## src/rtl/game_control_hub_pkg.sv

```systemverilog
// Shared types and constants for the game control hub: controller states,
// LED field layout and counter sizing.
package game_pkg;

  typedef enum logic [1:0] {
    HOLD  = 2'd0,
    IDLE  = 2'd1,
    PLAY  = 2'd2,
    PAUSE = 2'd3
  } ctl_state_t;

  localparam int MAX_PLAYERS   = 8;
  localparam int LED_W         = 10;
  localparam int LED_Z_LSB     = 0;
  localparam int LED_STATE_LSB = 8;
  localparam int LED_STATE_MSB = 9;

  // Width for a counter holding 0..limit-1; never narrower than one bit.
  function automatic int cnt_w(input int limit);
    return (limit > 1) ? $clog2(limit) : 1;
  endfunction

endpackage

```

## src/rtl/button_debounce.sv

```systemverilog
// One raw button: 2-flop synchronizer, stable-count debouncer and rising-edge
// detector. rise_o leads press_o by one cycle so the FSM can register on it.
module button_debounce
  import game_pkg::*;
#(
  parameter int DEBOUNCE_CYCLES = 250000
) (
  input  logic clk,
  input  logic rst_n,
  input  logic btn_raw_i,
  output logic level_o,
  output logic rise_o,
  output logic press_o
);
  localparam int            CW       = cnt_w(DEBOUNCE_CYCLES);
  localparam logic [CW-1:0] CNT_LAST = CW'(DEBOUNCE_CYCLES - 1);

  logic          s1_q, s2_q;
  logic          level_q, level_d;
  logic          prev_q, press_q;
  logic [CW-1:0] cnt_q, cnt_d;

  // The count only runs while the synchronized value disagrees with the level,
  // so any return to the old value restarts it from zero.
  always_comb begin
    level_d = level_q;
    cnt_d   = '0;
    if (s2_q != level_q) begin
      if (cnt_q == CNT_LAST) level_d = ~level_q;
      else                   cnt_d   = cnt_q + 1'b1;
    end
  end

  always_ff @(posedge clk or negedge rst_n) begin
    if (!rst_n) begin
      s1_q    <= 1'b0;
      s2_q    <= 1'b0;
      level_q <= 1'b0;
      cnt_q   <= '0;
      prev_q  <= 1'b0;
      press_q <= 1'b0;
    end else begin
      s1_q    <= btn_raw_i;
      s2_q    <= s1_q;
      level_q <= level_d;
      cnt_q   <= cnt_d;
      prev_q  <= level_q;
      press_q <= rise_o;
    end
  end

  assign level_o = level_q;
  assign rise_o  = level_q & ~prev_q;
  assign press_o = press_q;
endmodule

```

## src/rtl/game_control_hub.sv

```systemverilog
// Controller front end: debounces every player's Z/C buttons and runs the
// HOLD/IDLE/PLAY/PAUSE game-control state machine with chord soft reset.
module game_control_hub
  import game_pkg::*;
#(
  parameter int NUM_PLAYERS     = 2,
  parameter int DEBOUNCE_CYCLES = 250000,
  parameter int RST_DELAY       = 2500000,
  parameter int HOLD_FRAMES     = 120
) (
  input  logic                   clkin,
  input  logic                   rst,
  input  logic [NUM_PLAYERS-1:0] z_btn,
  input  logic [NUM_PLAYERS-1:0] c_btn,
  input  logic                   frame_tick,
  output logic [NUM_PLAYERS-1:0] z_press,
  output logic [NUM_PLAYERS-1:0] c_press,
  output logic                   game_rst,
  output logic                   game_run,
  output logic                   start_pulse,
  output logic [1:0]             state,
  output logic [2:0]             paused_by,
  output logic [LED_W-1:0]       leds
);
  localparam int            RW         = cnt_w(RST_DELAY);
  localparam int            FW         = cnt_w(HOLD_FRAMES);
  localparam logic [RW-1:0] RST_LAST   = RW'(RST_DELAY - 1);
  localparam logic [FW-1:0] CHORD_LAST = FW'(HOLD_FRAMES - 1);

  logic [NUM_PLAYERS-1:0] z_lvl, z_rise, c_lvl, c_rise;
  logic [MAX_PLAYERS-1:0] c_rise_ext;
  logic [2:0]             c_low;
  logic                   chord_all, soft_rst;

  ctl_state_t    state_q, state_d;
  logic [RW-1:0] hold_q, hold_d;
  logic [FW-1:0] chord_q, chord_d;
  logic [2:0]    paused_q, paused_d;
  logic          start_q, start_d;

  for (genvar g = 0; g < NUM_PLAYERS; g++) begin : g_btn
    button_debounce #(.DEBOUNCE_CYCLES(DEBOUNCE_CYCLES)) u_z (
      .clk(clkin), .rst_n(rst), .btn_raw_i(z_btn[g]),
      .level_o(z_lvl[g]), .rise_o(z_rise[g]), .press_o(z_press[g])
    );
    button_debounce #(.DEBOUNCE_CYCLES(DEBOUNCE_CYCLES)) u_c (
      .clk(clkin), .rst_n(rst), .btn_raw_i(c_btn[g]),
      .level_o(c_lvl[g]), .rise_o(c_rise[g]), .press_o(c_press[g])
    );
  end

  always_comb begin
    c_rise_ext                  = '0;
    c_rise_ext[NUM_PLAYERS-1:0] = c_rise;
    c_low                       = '0;
    for (int i = NUM_PLAYERS - 1; i >= 0; i--) begin
      if (c_rise[i]) c_low = 3'(i);
    end
  end

  assign chord_all = (&z_lvl) & (&c_lvl);
  assign soft_rst  = ((state_q == PLAY) || (state_q == PAUSE)) && chord_all &&
                     frame_tick && (chord_q == CHORD_LAST);

  // Soft reset is tested first so it beats pause/resume; z presses only matter in IDLE.
  always_comb begin
    state_d  = state_q;
    hold_d   = hold_q;
    chord_d  = '0;
    paused_d = paused_q;
    start_d  = 1'b0;
    case (state_q)
      HOLD: begin
        if (hold_q == RST_LAST) begin
          state_d = IDLE;
          hold_d  = '0;
        end else begin
          hold_d = hold_q + 1'b1;
        end
      end
      IDLE: begin
        if (|z_rise) begin
          state_d = PLAY;
          start_d = 1'b1;
        end
      end
      PLAY, PAUSE: begin
        if (soft_rst) begin
          state_d = HOLD;
          hold_d  = '0;
        end else begin
          if (chord_all) begin
            chord_d = (frame_tick && (chord_q != CHORD_LAST)) ? chord_q + 1'b1 : chord_q;
          end
          if ((state_q == PLAY) && (|c_rise)) begin
            state_d  = PAUSE;
            paused_d = c_low;
          end else if ((state_q == PAUSE) && c_rise_ext[paused_q]) begin
            state_d = PLAY;
          end
        end
      end
      default: state_d = HOLD;
    endcase
  end

  always_ff @(posedge clkin or negedge rst) begin
    if (!rst) begin
      state_q  <= HOLD;
      hold_q   <= '0;
      chord_q  <= '0;
      paused_q <= '0;
      start_q  <= 1'b0;
    end else begin
      state_q  <= state_d;
      hold_q   <= hold_d;
      chord_q  <= chord_d;
      paused_q <= paused_d;
      start_q  <= start_d;
    end
  end

  assign state       = state_q;
  assign game_rst    = (state_q == HOLD);
  assign game_run    = (state_q == PLAY);
  assign start_pulse = start_q;
  assign paused_by   = paused_q;

  always_comb begin
    leds                                = '0;
    leds[LED_Z_LSB +: NUM_PLAYERS]      = z_lvl;
    leds[LED_STATE_MSB:LED_STATE_LSB]   = state_q;
  end
endmodule

```

## config.mk

```make
export PLATFORM = asap7
export DESIGN_NAME = game_control_hub
export DESIGN_NICKNAME = d
export VERILOG_FILES = /design/src/rtl/game_control_hub_pkg.sv /design/src/rtl/button_debounce.sv /design/src/rtl/game_control_hub.sv
export SDC_FILE = /design/constraint.sdc
export NUM_CORES = 1
export LEC_CHECK = 0
export BUFFER_PORTS_ARGS = -buffer_cell BUFx2_ASAP7_75t_R
export CORE_ASPECT_RATIO = 1.25
export CORE_MARGIN = 1
export CORE_UTILIZATION = 55
export CORNER = TC
export DETAILED_ROUTE_END_ITERATION = 10
export HOLD_SLACK_MARGIN = 2.0
export PLACE_DENSITY_LB_ADDON = 0.05
export RECOVER_POWER = 100
export SYNTH_ARGS = -nofsm -noshare
export SYNTH_HDL_FRONTEND = slang
export SYNTH_HIERARCHICAL = 1
export SYNTH_MINIMUM_KEEP_SIZE = 0
export SYNTH_SLANG_ARGS = --single-unit
```

## constraint.sdc

```tcl
# times in ps, capacitances in fF
create_clock -name clkin -period 630 [get_ports clkin]
set_clock_uncertainty 20 [all_clocks]
set_input_delay 94.5 -clock clkin [delete_from_list [all_inputs] [get_ports clkin]]
set_output_delay 94.5 -clock clkin [all_outputs]
set_load 1 [all_outputs]
```

# [Yosys cells after proc, flatten, opt, wreduce, memory -nomap -nowiden]
# Index checks and enable logic that the tools add are counted.
# W data, S select, Z words.
[totals] regBits=127
[op_classes] add_sub_neg=6 eq_ne=19 bitwise=14 muxes=27 order_cmp=1 n_reduce_logical=21
[op_table] op="$mux W18" count=8
[op_table] op="$add A18 B1 Y18 const B" count=4
[op_table] op="$eq A18 B18 Y1 const B" count=4
[op_table] op="$mux W22" count=2
[op_table] op="$pmux W22 S2" count=1
[op_table] op="$mux W7" count=4
[op_table] op="$add A22 B1 Y22 const B" count=1
[op_table] op="$eq A22 B22 Y1 const B" count=1
[op_table] op="$reduce_and A2 Y1" count=7
[op_table] op="$mux W2" count=5
[op_table] op="$not A1 Y1" count=9
[op_table] op="$ne A4 B4 Y1 const B" count=2
[op_table] op="$add A7 B1 Y7 const B" count=1
[op_table] op="$eq A7 B7 Y1 const B" count=1
[op_table] op="$ne A7 B7 Y1 const B" count=1
[op_table] op="$logic_and A1 B1 Y1" count=6
[op_table] op="$pmux W2 S3" count=1
[op_table] op="$reduce_and A3 Y1" count=2
[op_table] op="$reduce_or A2 Y1" count=3
[op_table] op="$and A1 B1 Y1" count=5
[op_table] op="$mux W1" count=5
[op_table] op="$eq A2 B2 Y1 const B" count=2
[op_table] op="$lt A3 B4 Y1 const B" count=1
[op_table] op="$ne A1 B1 Y1" count=4
[op_table] op="other kinds (7)" count=8

# [Longest topological paths before layout]
# Gate-level depths: netlist (run 1).
[logic_depth] ltp_word=9 mapped_depth=7 depth_no_buf=7

# [Cells and area by module]
# Netlist (run 1), hierarchy kept.
[by_module_without_submodules] mod="button_debounce" cells_per_inst=115 n_inst=4 area_each_um2=17.554 seq_area_each_um2=8.719
[by_module_without_submodules] mod="game_control_hub" cells_per_inst=206 n_inst=1 area_each_um2=29.043 seq_area_each_um2=12.510

# [Worst setup path before layout (run 1)]
# No wires, ideal clock.
[synth_timing] path_type="register to register" from="reg hold_q[0]" to="reg hold_q[18]" path_buffers=1 path_stages_with_launch=7 arrival_ps=272.1 path_slack_ps=312.6 setup_ps=25.3 required_ps=584.7 cell_sequence="DFFASRHQNx1 -> OR5x1 -> BUFx3 -> OR4x2 -> OR2x2 -> OR3x1 -> AOI21x1"
[synth_between] elab_chain_len=3
[synth_lines] item="start, declared" line="game_control_hub.sv:36" rtl="logic [RW-1:0] hold_q, hold_d;"
[synth_lines] item="start signal, assigned" line="game_control_hub.sv:116" rtl="hold_q <= hold_d;"
[synth_lines] item="$add A22 B1 Y22 or $eq A22 B22 Y1 (tied branches)" line="game_control_hub.sv:78, game_control_hub.sv:74"
[synth_lines] item="$mux W22 (*)" line="game_control_hub.sv:74" rtl="if (hold_q == RST_LAST) begin"
[synth_lines] item="$pmux W22 S2 (*)" line="game_control_hub.sv:72" rtl="case (state_q)"
# Mark *: on every way between the ends. The rest lies on a longest branch, timed or not.
# A chain may end at the register's enable or synchronous reset.

# [Final worst setup path (run 1)]
[layout_timing] from="reg state_q[1] (netlist: state[1])" to="out game_rst"
[layout_between] elab_chain_len=1
[layout_lines] item="start, declared" line="game_control_hub.sv:35" rtl="ctl_state_t state_q, state_d;"
[layout_lines] item="start signal, assigned" line="game_control_hub.sv:115" rtl="state_q <= state_d;"
[layout_lines] item="$logic_not A2 Y1" line="game_control_hub.sv:124" rtl="assign game_rst = (state_q == HOLD);"
[layout_lines] item="end, declared" line="game_control_hub.sv:18" rtl="output logic game_rst,"
# No other way between the ends.

==> qor.txt, run 1 <==
FLOORPLANNING
---------------------------------------------------------------------------------
Core Area ..........................................................      178 µm²
Die area ...........................................................      239 µm²
Starting utilization of the core area ..............................        0.558
Number of cell rows ................................................           55
Vertical extent of the die .........................................      17.0 µm
Width of the die ...................................................      14.0 µm
Number of top-level pins ...........................................           29

GRT
---------------------------------------------------------------------------------
Global-route usage over all layers .................................       0.0891
Pin count of the biggest net entering global routing ...............          126
First-pass GRT wire length .........................................      2.82 mm
GR Overflow Total ..................................................            0
Vias in the first global route .....................................         6187

TIMING
---------------------------------------------------------------------------------
Worst-margin pin slew ..............................................       575 ps
Setup TNS ..........................................................         0 ps
Slew Limit Headroom ................................................       -0.798
Final-report hold violation count ..................................            0
Setup-violating endpoint count in the final report .................            0
Setup repair after global routing missed its margin ................        false
Fin crit share .....................................................        0.593
Min Tclk post-route ................................................       374 ps
Final count of pins violating max slew .............................          126
Fmax achieved ......................................................     2680 MHz

ROUTING
---------------------------------------------------------------------------------
Uppermost routed layer .............................................           M5
Wire length the detailed router placed on M2 .......................       599 µm
Via count ..........................................................         6483
Via density per instance ...........................................         7.07
M3 Routed Length ...................................................       943 µm
Antenna-violating nets left ........................................            0
M4 Routed Length ...................................................       106 µm
Post-route DRC .....................................................            0
First-pass iteration count of the detailed router ..................            4
Routed Wire Length .................................................      1.68 mm
Mean routed wirelength per cell ....................................      1.83 µm
DRC marker count from the first detailed-route iteration ...........          172

SETUP PATH
---------------------------------------------------------------------------------
Kind of launch point of the worst setup path .......................         flop
Crit path capture type ............................................. primary output
Cell depth of the worst flop-to-flop path ..........................            5
Register-to-register setup slack ...................................       267 ps
Data required time of the critical path ............................       516 ps
Critical Path Source ...............................................     state[1]
Critical-path maximum fanout .......................................            7
FF-to-FF Start .....................................................     state[1]
Capture instance of the worst register-to-register path ............   hold_q[21]
Crit Path Class ....................................................   reg -> out
Capture point of the worst path ....................................     game_rst
Worst EP arrival ...................................................       259 ps

LOGIC SYNTHESIS
---------------------------------------------------------------------------------
Post-Syn Area ......................................................     99.3 µm²
Part of the Yosys area used for sequential elements ................        0.477
Area fraction in and, or, nand and nor cells after synthesis .......        0.300
Complex-gate fraction of the synthesized area ......................        0.113
Yosys synthesis warning count ......................................           36
Async S/R FF share, synth ..........................................         1.00
Main area contributors after synthesis ............................. DFFASRHQNx1, OAI21x1, OR3x1, AND3x1, OR4x1
Largest area contributor in the synthesized netlist ................  DFFASRHQNx1
Share of the synthesized netlist area taken by xor and xnor gates ..       0.0372
Post-synthesis cell count ..........................................          666
Synth unique cells .................................................           33
Dominant combinational cell family by area after synthesis ......... simple AND/OR/NAND/NOR gates
Fraction of post-synthesis cell area in the top cell type by area ..        0.477
Main synth FF type .................................................  DFFASRHQNx1
Post-synthesis area per instance ...................................    0.149 µm²
Number of storage elements in the synthesis netlist ................          125
Adder-Cell Fraction of Synth Area ..................................            0

CLOCK TREE
---------------------------------------------------------------------------------
Quantity of gates resized following cts ............................            0
Clock sink count ...................................................          125
Worst-case clock buffer depth ......................................            2
Cell at the root of the clock tree .................................        BUFx4
Total clock buffers created by CTS .................................           17
Skew-Pair Late Insertion Delay .....................................        85 ps
Register clock-pin slew on the reported worst setup and hold paths .        14 ps
TritonCTS clock tree ...............................................        built
H-tree levels ......................................................            4

WORST HOLD PATH
---------------------------------------------------------------------------------
Path category of the worst min-delay check .........................    in -> reg

POWER
---------------------------------------------------------------------------------
Part of the power in registers .....................................        0.347
Worst vdd rail ir drop .............................................    0.00137 V
Part of the power in combinational logic ...........................        0.048
Switch Pwr .........................................................       115 µW
P per Cell Area ....................................................  3750 nW/µm²
Clock network fraction of total power ..............................        0.605
Switching share of power ...........................................        0.276
Leakage ............................................................      75.8 nW
Cell internal power dissipation ....................................       301 µW

RUN
---------------------------------------------------------------------------------
Max-cap violations .................................................            1

PLACED DESIGN
---------------------------------------------------------------------------------
Detailed-placement wirelength estimate .............................      1.18 mm
Placed Cells .......................................................          881
Last weighted congestion value of the routability-driven placer ....        0.537
Count of buffers inserted at the top-level ports ...................           20

LAYOUT
---------------------------------------------------------------------------------
Layout Nets ........................................................          801
Area delta synth->final ............................................        11.9%
Most frequent cells in the layout .................................. DFFASRHQNx1, TIEHIx1, INVx1, OR3x1, AND3x1
Final standard cell count with taps included and fillers excluded ..          917
Number of antenna cells inserted ...................................            0
Fraction of layout cells with a size suffix above 1 ................        0.219

STATUS
---------------------------------------------------------------------------------
Failing checks ..................................................... max-capacitance violations, max-slew violations
Run status ......................................................... finished, violations left

[metrics by stage]
stage	hold slack [ps]	total power, mW	cell area [µm²]	utilization	setup slack, ps
final	8.00	0.416	111	0.624	256
after global routing	4.33	0.428	111	0.624	244
after CTS	6.61	0.419	111	0.624	249
after detailed placement	27.3	0.167	106	0.593	268
after global placement	27.2	0.167	106	0.593	273
after floorplan	26.6	0.162	105	-	313
[final cells by class]
| cell class | count | area, µm² |
|---|---|---|
| flip-flops and latches | 125 | 47.4 |
| well taps | 110 | 3.21 |
| multi-input cells | 426 | 44.7 |
| clock buffers | 25 | 4.65 |
| inverters | 66 | 2.89 |
| repair buffers | 25 | 1.82 |
| clock inverters | 7 | 0.598 |
| tie cells | 133 | 5.82 |
| fillers | 977 | 67.0 |
[per-layer routing]
layer | global-route usage | vias up
M5 | 0.0213 | 0
M1 | - | 2467
M3 | 0.202 | 273
M7 | 0 | -
M6 | 0 | 0
M2 | 0.182 | 3712
M4 | 0.0271 | 31
[logic make-up after synthesis]
kind of cell | count (synthesis)
AND/OR/NAND/NOR | 307
buffers and inverters | 109
other | 6
XOR/XNOR | 23
AO/OA/AOI/OAI | 96
flip-flops | 125
[power by group through the flow]
stage | combinational, mW | clock, mW | sequential (mW)
2_1_floorplan | 0.0145 | 0 | 0.147
3_3_place_gp | 0.0194 | 0 | 0.148
3_5_place_dp | 0.0196 | 0 | 0.148
4_1_cts | 0.0200 | 0.255 | 0.145
5_1_grt | 0.0215 | 0.262 | 0.145
6_report | 0.0200 | 0.252 | 0.145
[worst max-delay path, stage by stage, from the launching register on]
cell	delay (ps)
DFFASRHQNx1	77
NAND2x1	48
INVx1	23
BUFx2	25
[worst min-delay path by stage]
stage                           start                end  slack, ps  cells after the start
CTS                          c_btn[0]  g_btn[0].u_c/s1_q          7                      2
floorplan           g_btn[0].u_c/s1_q  g_btn[0].u_c/s2_q         27                      1
global placement    g_btn[0].u_z/s1_q  g_btn[0].u_z/s2_q         27                      1
detailed placement  g_btn[0].u_z/s1_q  g_btn[0].u_z/s2_q         27                      1
finish                       c_btn[1]  g_btn[1].u_c/s1_q          8                      2
global route                 c_btn[1]  g_btn[1].u_c/s1_q          4                      2
[flip-flops by register name, indices dropped and copies added (netlist names), 7 cells and up]
| name | count |
|---|---|
| g_btn.u_z/cnt_q | 36 |
| chord_q | 7 |
| hold_q | 22 |
| g_btn.u_c/cnt_q | 36 |
[synth_stat cells (5+ instances only)]
cell	count
AND2x2	21
AND3x1	44
AND3x2	5
AND4x1	27
AND5x1	8
AO21x1	9
AOI21x1	12
BUFx2	16
BUFx3	18
BUFx6f	8
DFFASRHQNx1	125
INVx1	65
NAND2x1	35
NOR2x1	20
NOR3x1	12
OA211x2	15
OA21x2	17
OAI21x1	36
OR2x2	27
OR3x1	46
OR4x1	32
OR4x2	5
OR5x1	21
TIEHIx1	5
XNOR2x2	8
XOR2x2	15
[timing repair]
item | CTS | global route
endpoints found under the hold margin | 4 | 0
hold buffers | 4 | 0
setup buffers | 0 | 0
Note: power is estimated with default switching activity, not from simulation.
==> inputs of run 2 (changes only) <==
==> constraint.sdc (replaced) <==
# times in ps, capacitances in fF
create_clock -name clkin -period 310 [get_ports clkin]
set_clock_uncertainty 20 [all_clocks]
set_input_delay 46.5 -clock clkin [delete_from_list [all_inputs] [get_ports clkin]]
set_output_delay 46.5 -clock clkin [all_outputs]
set_load 1 [all_outputs]
==> run 2 against run 1 <==
  * The run now ends clean
  * Power rose by 110%
  * Utilization is 4.8 points higher
  * Sequential cell count stayed put
  * Non-clock buffer count rose by 98
  * Critical path type is now reg -> reg
  * Critical endpoint is now g_btn[0].u_z/cnt_q[12]
==> qor.txt, run 2 (synthesis results as in run 1) <==
ROUTING
---------------------------------------------------------------------------------
DRC marker count from the first detailed-route iteration ...........          145
Via density per instance ...........................................         6.86
Antenna-violating nets left ........................................            0
Wire length the detailed router placed on M2 .......................       644 µm
Mean routed wirelength per cell ....................................      1.78 µm
Post-route DRC .....................................................            0
M4 Routed Length ...................................................       123 µm
M3 Routed Length ...................................................      1.01 mm
First-pass iteration count of the detailed router ..................            3
Via count ..........................................................         6959
Routed Wire Length .................................................      1.81 mm

SETUP PATH
---------------------------------------------------------------------------------
Worst EP arrival ...................................................       362 ps
Data required time of the critical path ............................       366 ps
Kind of launch point of the worst setup path .......................         flop
Cell depth of the worst flop-to-flop path ..........................            5
Critical-path maximum fanout .......................................            7
Crit Path Class ....................................................   reg -> reg
Crit path capture type .............................................         flop
Critical Path Source ............................................... g_btn[0].u_z/cnt_q[0]
FF-to-FF Start ..................................................... g_btn[0].u_z/cnt_q[0]

FLOORPLANNING
---------------------------------------------------------------------------------
Number of cell rows ................................................           55
Width of the die ...................................................      14.0 µm
Vertical extent of the die .........................................      17.0 µm
Starting utilization of the core area ..............................        0.558
Die area ...........................................................      239 µm²
Number of top-level pins ...........................................           29
Core Area ..........................................................      178 µm²

TIMING
---------------------------------------------------------------------------------
Fin crit share .....................................................        0.988
Worst slack on hold paths ..........................................      9.57 ps
Setup slack after layout ...........................................      3.83 ps
Final-report hold violation count ..................................            0
Slew Limit Headroom ................................................        0.335
Final count of pins violating max slew .............................            0
Fmax achieved ......................................................     3270 MHz
Setup-violating endpoint count in the final report .................            0
Min Tclk post-route ................................................       306 ps
Worst-margin pin slew ..............................................       213 ps
Setup TNS ..........................................................         0 ps
Setup repair after global routing missed its margin ................         true

LAYOUT
---------------------------------------------------------------------------------
Final standard cell count with taps included and fillers excluded ..         1015
Largest registers .................................................. g_btn.u_c/cnt_q: 36 flops, g_btn.u_z/cnt_q: 36 flops, hold_q: 22 flops
Final Cell Area ....................................................      120 µm²
Layout Nets ........................................................          899
End-of-flow core utilization .......................................        0.672
Fraction of layout cells with a size suffix above 1 ................        0.310
Area delta synth->final ............................................        20.6%
Number of antenna cells inserted ...................................            0
Most frequent cells in the layout .................................. DFFASRHQNx1, TIEHIx1, BUFx3, INVx1, BUFx2

CLOCK TREE
---------------------------------------------------------------------------------
TritonCTS clock tree ...............................................        built
Worst-case clock buffer depth ......................................            2
H-tree levels ......................................................            4
Total clock buffers created by CTS .................................           17
Skew-Pair Late Insertion Delay .....................................        84 ps
Cell at the root of the clock tree .................................        BUFx4
Clock sink count ...................................................          125
Register clock-pin slew on the reported worst setup and hold paths .        15 ps

PLACED DESIGN
---------------------------------------------------------------------------------
Count of buffers inserted at the top-level ports ...................           20
Detailed-placement wirelength estimate .............................      1.29 mm
Minimum setup slack after placement ................................      4.83 ps
Placed Cells .......................................................          958
Last weighted congestion value of the routability-driven placer ....        0.527
Total placed instance area .........................................      112 µm²

GRT
---------------------------------------------------------------------------------
Global-route usage over all layers .................................       0.0960
Vias in the first global route .....................................         6552
Pin count of the biggest net entering global routing ...............           48
GR Overflow Total ..................................................            0
First-pass GRT wire length .........................................      3.02 mm

WORST HOLD PATH
---------------------------------------------------------------------------------
Path category of the worst min-delay check .........................    in -> reg
Worst Hold Depth ...................................................            5
Hold Path Origin ...................................................   frame_tick

POWER
---------------------------------------------------------------------------------
Leakage ............................................................      93.7 nW
Worst vdd rail ir drop .............................................    0.00328 V
Total chip power ...................................................       854 µW
P per Cell Area ....................................................  7140 nW/µm²

STATUS
---------------------------------------------------------------------------------
Run status .........................................................    completed

RUN
---------------------------------------------------------------------------------
Max-cap violations .................................................            0

## run 2: metal layers
layer  global-route usage  vias up  share of wire
M1                      -     2663              -
M2                  0.204     3931           0.36
M6                      0        0              0
M5                 0.0216        0          0.017
M3                  0.219      334           0.56
M4                 0.0214       31          0.068
M7                      0        -              0
## run 2: area by class of cell
| cell class | count | area, µm² |
|---|---|---|
| Clock buffer | 22 | 4.30 |
| Clock inverter | 10 | 0.948 |
| Fill cell | 923 | 58.3 |
| Inverter | 66 | 2.92 |
| Multi-Input combinational cell | 426 | 44.9 |
| Sequential cell | 125 | 47.4 |
| Tap cell | 110 | 3.21 |
| Tie cell | 133 | 5.82 |
| Timing Repair Buffer | 123 | 10.2 |
## run 2: what timing repair did
action / 4_1_cts / 5_1_grt
hold endpoints to repair: 22 / 0
setup buffers: 1 / 4
pin swaps: 1 / 3
resized for setup: 2 / 8
cloned: 0 / 1
setup endpoints to repair: 2 / 13
hold buffers: 19 / 0
## run 2: worst paths after layout
kind	endpoint	slack [ps]
setup / recovery	g_btn[0].u_z/cnt_q[12]	4
hold / removal	chord_q[2]	10
setup reg to reg	g_btn[0].u_z/cnt_q[12]	4
hold reg to reg	g_btn[0].u_c/s2_q	25
max in group asynchronous	chord_q[2]	168
min in group asynchronous	g_btn[1].u_c/cnt_q[8]	18
## run 2: report_power, final
part / switching (mW) / total (mW) / internal (mW)
registers: 0.00541 / 0.292 / 0.286
clock network: 0.211 / 0.513 / 0.301
logic: 0.0330 / 0.0499 / 0.0168
## run 2: worst max-delay path: stages (launching register included)
cell         delay, ps
DFFASRHQNx1         75
OR4x1               65
OR3x1               48
BUFx3               32
OA21x2              26
OA211x2             31
==> inputs of run 3 (changes only) <==
--- a/config.mk
+++ b/config.mk
@@ -8,10 +8,10 @@
 export BUFFER_PORTS_ARGS = -buffer_cell BUFx2_ASAP7_75t_R
 export CORE_ASPECT_RATIO = 1.25
 export CORE_MARGIN = 1
-export CORE_UTILIZATION = 55
+export CORE_UTILIZATION = 56
 export CORNER = TC
 export DETAILED_ROUTE_END_ITERATION = 10
-export HOLD_SLACK_MARGIN = 2.0
+export HOLD_SLACK_MARGIN = 3.0
 export PLACE_DENSITY_LB_ADDON = 0.05
 export RECOVER_POWER = 100
 export SYNTH_ARGS = -nofsm -noshare
==> run 3 against run 2 <==
  * Global-route usage is 0.33 points higher
  * Utilization is 2.4 points higher
  * Power is 1.1% lower
  * Via count is 1.1% higher
==> qor.txt, run 3 (synthesis results as in run 1) <==
GRT
---------------------------------------------------------------------------------
Pin count of the biggest net entering global routing ...............           36
Vias in the first global route .....................................         6780
GRT busiest layer ..................................................           M3
Global-route usage over all layers .................................       0.0993
M4 track utilization from global routing ...........................       0.0246
GR Overflow Total ..................................................            0
Global routing usage on M3 .........................................        0.216
M2 Track Usage GR ..................................................        0.216
First-pass GRT wire length .........................................      3.08 mm

TIMING
---------------------------------------------------------------------------------
Fin crit share .....................................................        0.985
Final count of pins violating max slew .............................            0
Final-report hold violation count ..................................            0
Setup-violating endpoint count in the final report .................            0
Min Tclk post-route ................................................       305 ps
Slew Limit Headroom ................................................        0.518
Worst slack on hold paths ..........................................      7.07 ps
Setup slack after layout ...........................................      4.61 ps
Setup repair after global routing missed its margin ................         true
Worst-margin pin slew ..............................................       154 ps
Fmax achieved ......................................................     3270 MHz

POWER
---------------------------------------------------------------------------------
Clock network fraction of total power ..............................        0.593
Worst vdd rail ir drop .............................................    0.00325 V
Switch Pwr .........................................................       249 µW
Cell internal power dissipation ....................................       595 µW
Part of the power in registers .....................................        0.344
Leakage ............................................................      94.9 nW
Total chip power ...................................................       844 µW
P per Cell Area ....................................................  7000 nW/µm²
Switching share of power ...........................................        0.295
Part of the power in combinational logic ...........................        0.063

FLOORPLANNING
---------------------------------------------------------------------------------
Width of the die ...................................................      13.9 µm
Starting utilization of the core area ..............................        0.573
Number of cell rows ................................................           54
Number of top-level pins ...........................................           29
Die area ...........................................................      235 µm²
Core Area ..........................................................      173 µm²
Vertical extent of the die .........................................      16.9 µm

SETUP PATH
---------------------------------------------------------------------------------
Critical Path Source ............................................... g_btn[1].u_z/cnt_q[5]
Register-to-register setup slack ...................................         5 ps
Crit Path Class ....................................................   reg -> reg
Data required time of the critical path ............................       366 ps
FF-to-FF Start ..................................................... g_btn[1].u_z/cnt_q[5]
Kind of launch point of the worst setup path .......................         flop
Slowest stage delay, CP ............................................        81 ps
Crit path cell chain ............................................... OR4x2 -> OR3x1 -> OR5x1 -> AND4x2
Critical-path maximum fanout .......................................           10
Master of the slowest instance on the critical path ................  DFFASRHQNx1
Worst EP arrival ...................................................       361 ps
Cell depth of the worst flop-to-flop path ..........................            4
Capture instance of the worst register-to-register path ............ g_btn[1].u_z/cnt_q[17]
Crit path capture type .............................................         flop

LAYOUT
---------------------------------------------------------------------------------
Area delta synth->final ............................................        21.5%
Fraction of layout cells with a size suffix above 1 ................        0.319
Layout Nets ........................................................          913
Number of antenna cells inserted ...................................            0
Largest registers .................................................. g_btn.u_c/cnt_q: 36 flops, g_btn.u_z/cnt_q: 36 flops, hold_q: 22 flops
Final Cell Area ....................................................      121 µm²
Most frequent cells in the layout .................................. DFFASRHQNx1, TIEHIx1, BUFx3, INVx1, BUFx2

ROUTING
---------------------------------------------------------------------------------
Post-route DRC .....................................................            0
Via count ..........................................................         7038
Antenna-violating nets left ........................................            0
First-pass iteration count of the detailed router ..................            4
DRC marker count from the first detailed-route iteration ...........          132
Via density per instance ...........................................         6.85
Mean routed wirelength per cell ....................................      1.77 µm
Routed Wire Length .................................................      1.82 mm

CLOCK TREE
---------------------------------------------------------------------------------
Cell at the root of the clock tree .................................        BUFx4
Worst-case clock buffer depth ......................................            2
Register clock-pin slew on the reported worst setup and hold paths .        14 ps
H-tree levels ......................................................            4
Skew-Pair Late Insertion Delay .....................................        84 ps
Total clock buffers created by CTS .................................           17
TritonCTS clock tree ...............................................        built
Clock sink count ...................................................          125

PLACED DESIGN
---------------------------------------------------------------------------------
Count of buffers inserted at the top-level ports ...................           20
Minimum setup slack after placement ................................     -8.13 ps
Last weighted congestion value of the routability-driven placer ....        0.546
Detailed-placement wirelength estimate .............................      1.29 mm
Total placed instance area .........................................      114 µm²

STATUS
---------------------------------------------------------------------------------
Run status .........................................................    completed

WORST HOLD PATH
---------------------------------------------------------------------------------
Path category of the worst min-delay check .........................    in -> reg
Worst hold endpoint ................................................   chord_q[2]
Worst Hold Depth ...................................................            5
Hold Path Origin ...................................................   frame_tick

RUN
---------------------------------------------------------------------------------
Max-cap violations .................................................            0

run 3: critical path, delay by kind of cell, from the launching register on:
| family | cells | cell delay [ps] |
|---|---|---|
| DFF | 1 | 81 |
| and+or+nand+nor | 4 | 196 |
run 3: worst max path at each step:
| stage | cells past startpoint | endpoint | slack, ps |
|---|---|---|---|
| floorplan | 6 | hold_q[18] | -7 |
| global placement | 6 | hold_q[12] | -6 |
| detailed placement | 6 | hold_q[13] | -8 |
| CTS | 6 | hold_q[13] | 0.2 |
| global route | 6 | hold_q[13] | -2 |
| finish | 4 | g_btn[1].u_z/cnt_q[17] | 5 |
run 3: repair_timing:
action,in CTS,in global routing
resized for setup,1,2
endpoints found under the hold margin,39,0
pin swaps,1,4
setup buffers,3,4
hold buffers,20,0
endpoints found under the setup margin,8,13
gates cloned,1,0
run 3: layout make-up:
class / count / area, µm²
Fill cell: 923 / 52.6
Sequential cell: 125 / 47.4
Multi-Input combinational cell: 427 / 44.9
Timing Repair Buffer: 136 / 11.2
Tie cell: 133 / 5.82
Clock buffer: 21 / 4.13
Tap cell: 108 / 3.15
Inverter: 66 / 2.90
Clock inverter: 11 / 1.18
run 3: per-stage QoR:
stage	cells	util	setup TNS, ps
floorplan	793	-	-16.1
global placement	967	0.656	-23.3
detailed placement	967	0.656	-36.3
CTS	1023	0.697	0
global route	1027	0.696	-5.62
finish	1027	0.696	0
run 3: metal layers:
metal | routed length (µm) | up-vias
M1 | - | 2693
M3 | 999 | 298
M7 | 0 | -
M6 | 0 | 0
M5 | 36 | 0
M2 | 657 | 4010
M4 | 122 | 37
run 3: power groups by stage:
stage          registers [mW]  clock network (mW)  logic (mW)
3_3_place_gp            0.297                   0      0.0485
5_1_grt                 0.291               0.523      0.0568
2_1_floorplan           0.299                   0      0.0295
3_5_place_dp            0.297                   0      0.0493
4_1_cts                 0.291               0.506      0.0537
6_report                0.291               0.501      0.0533
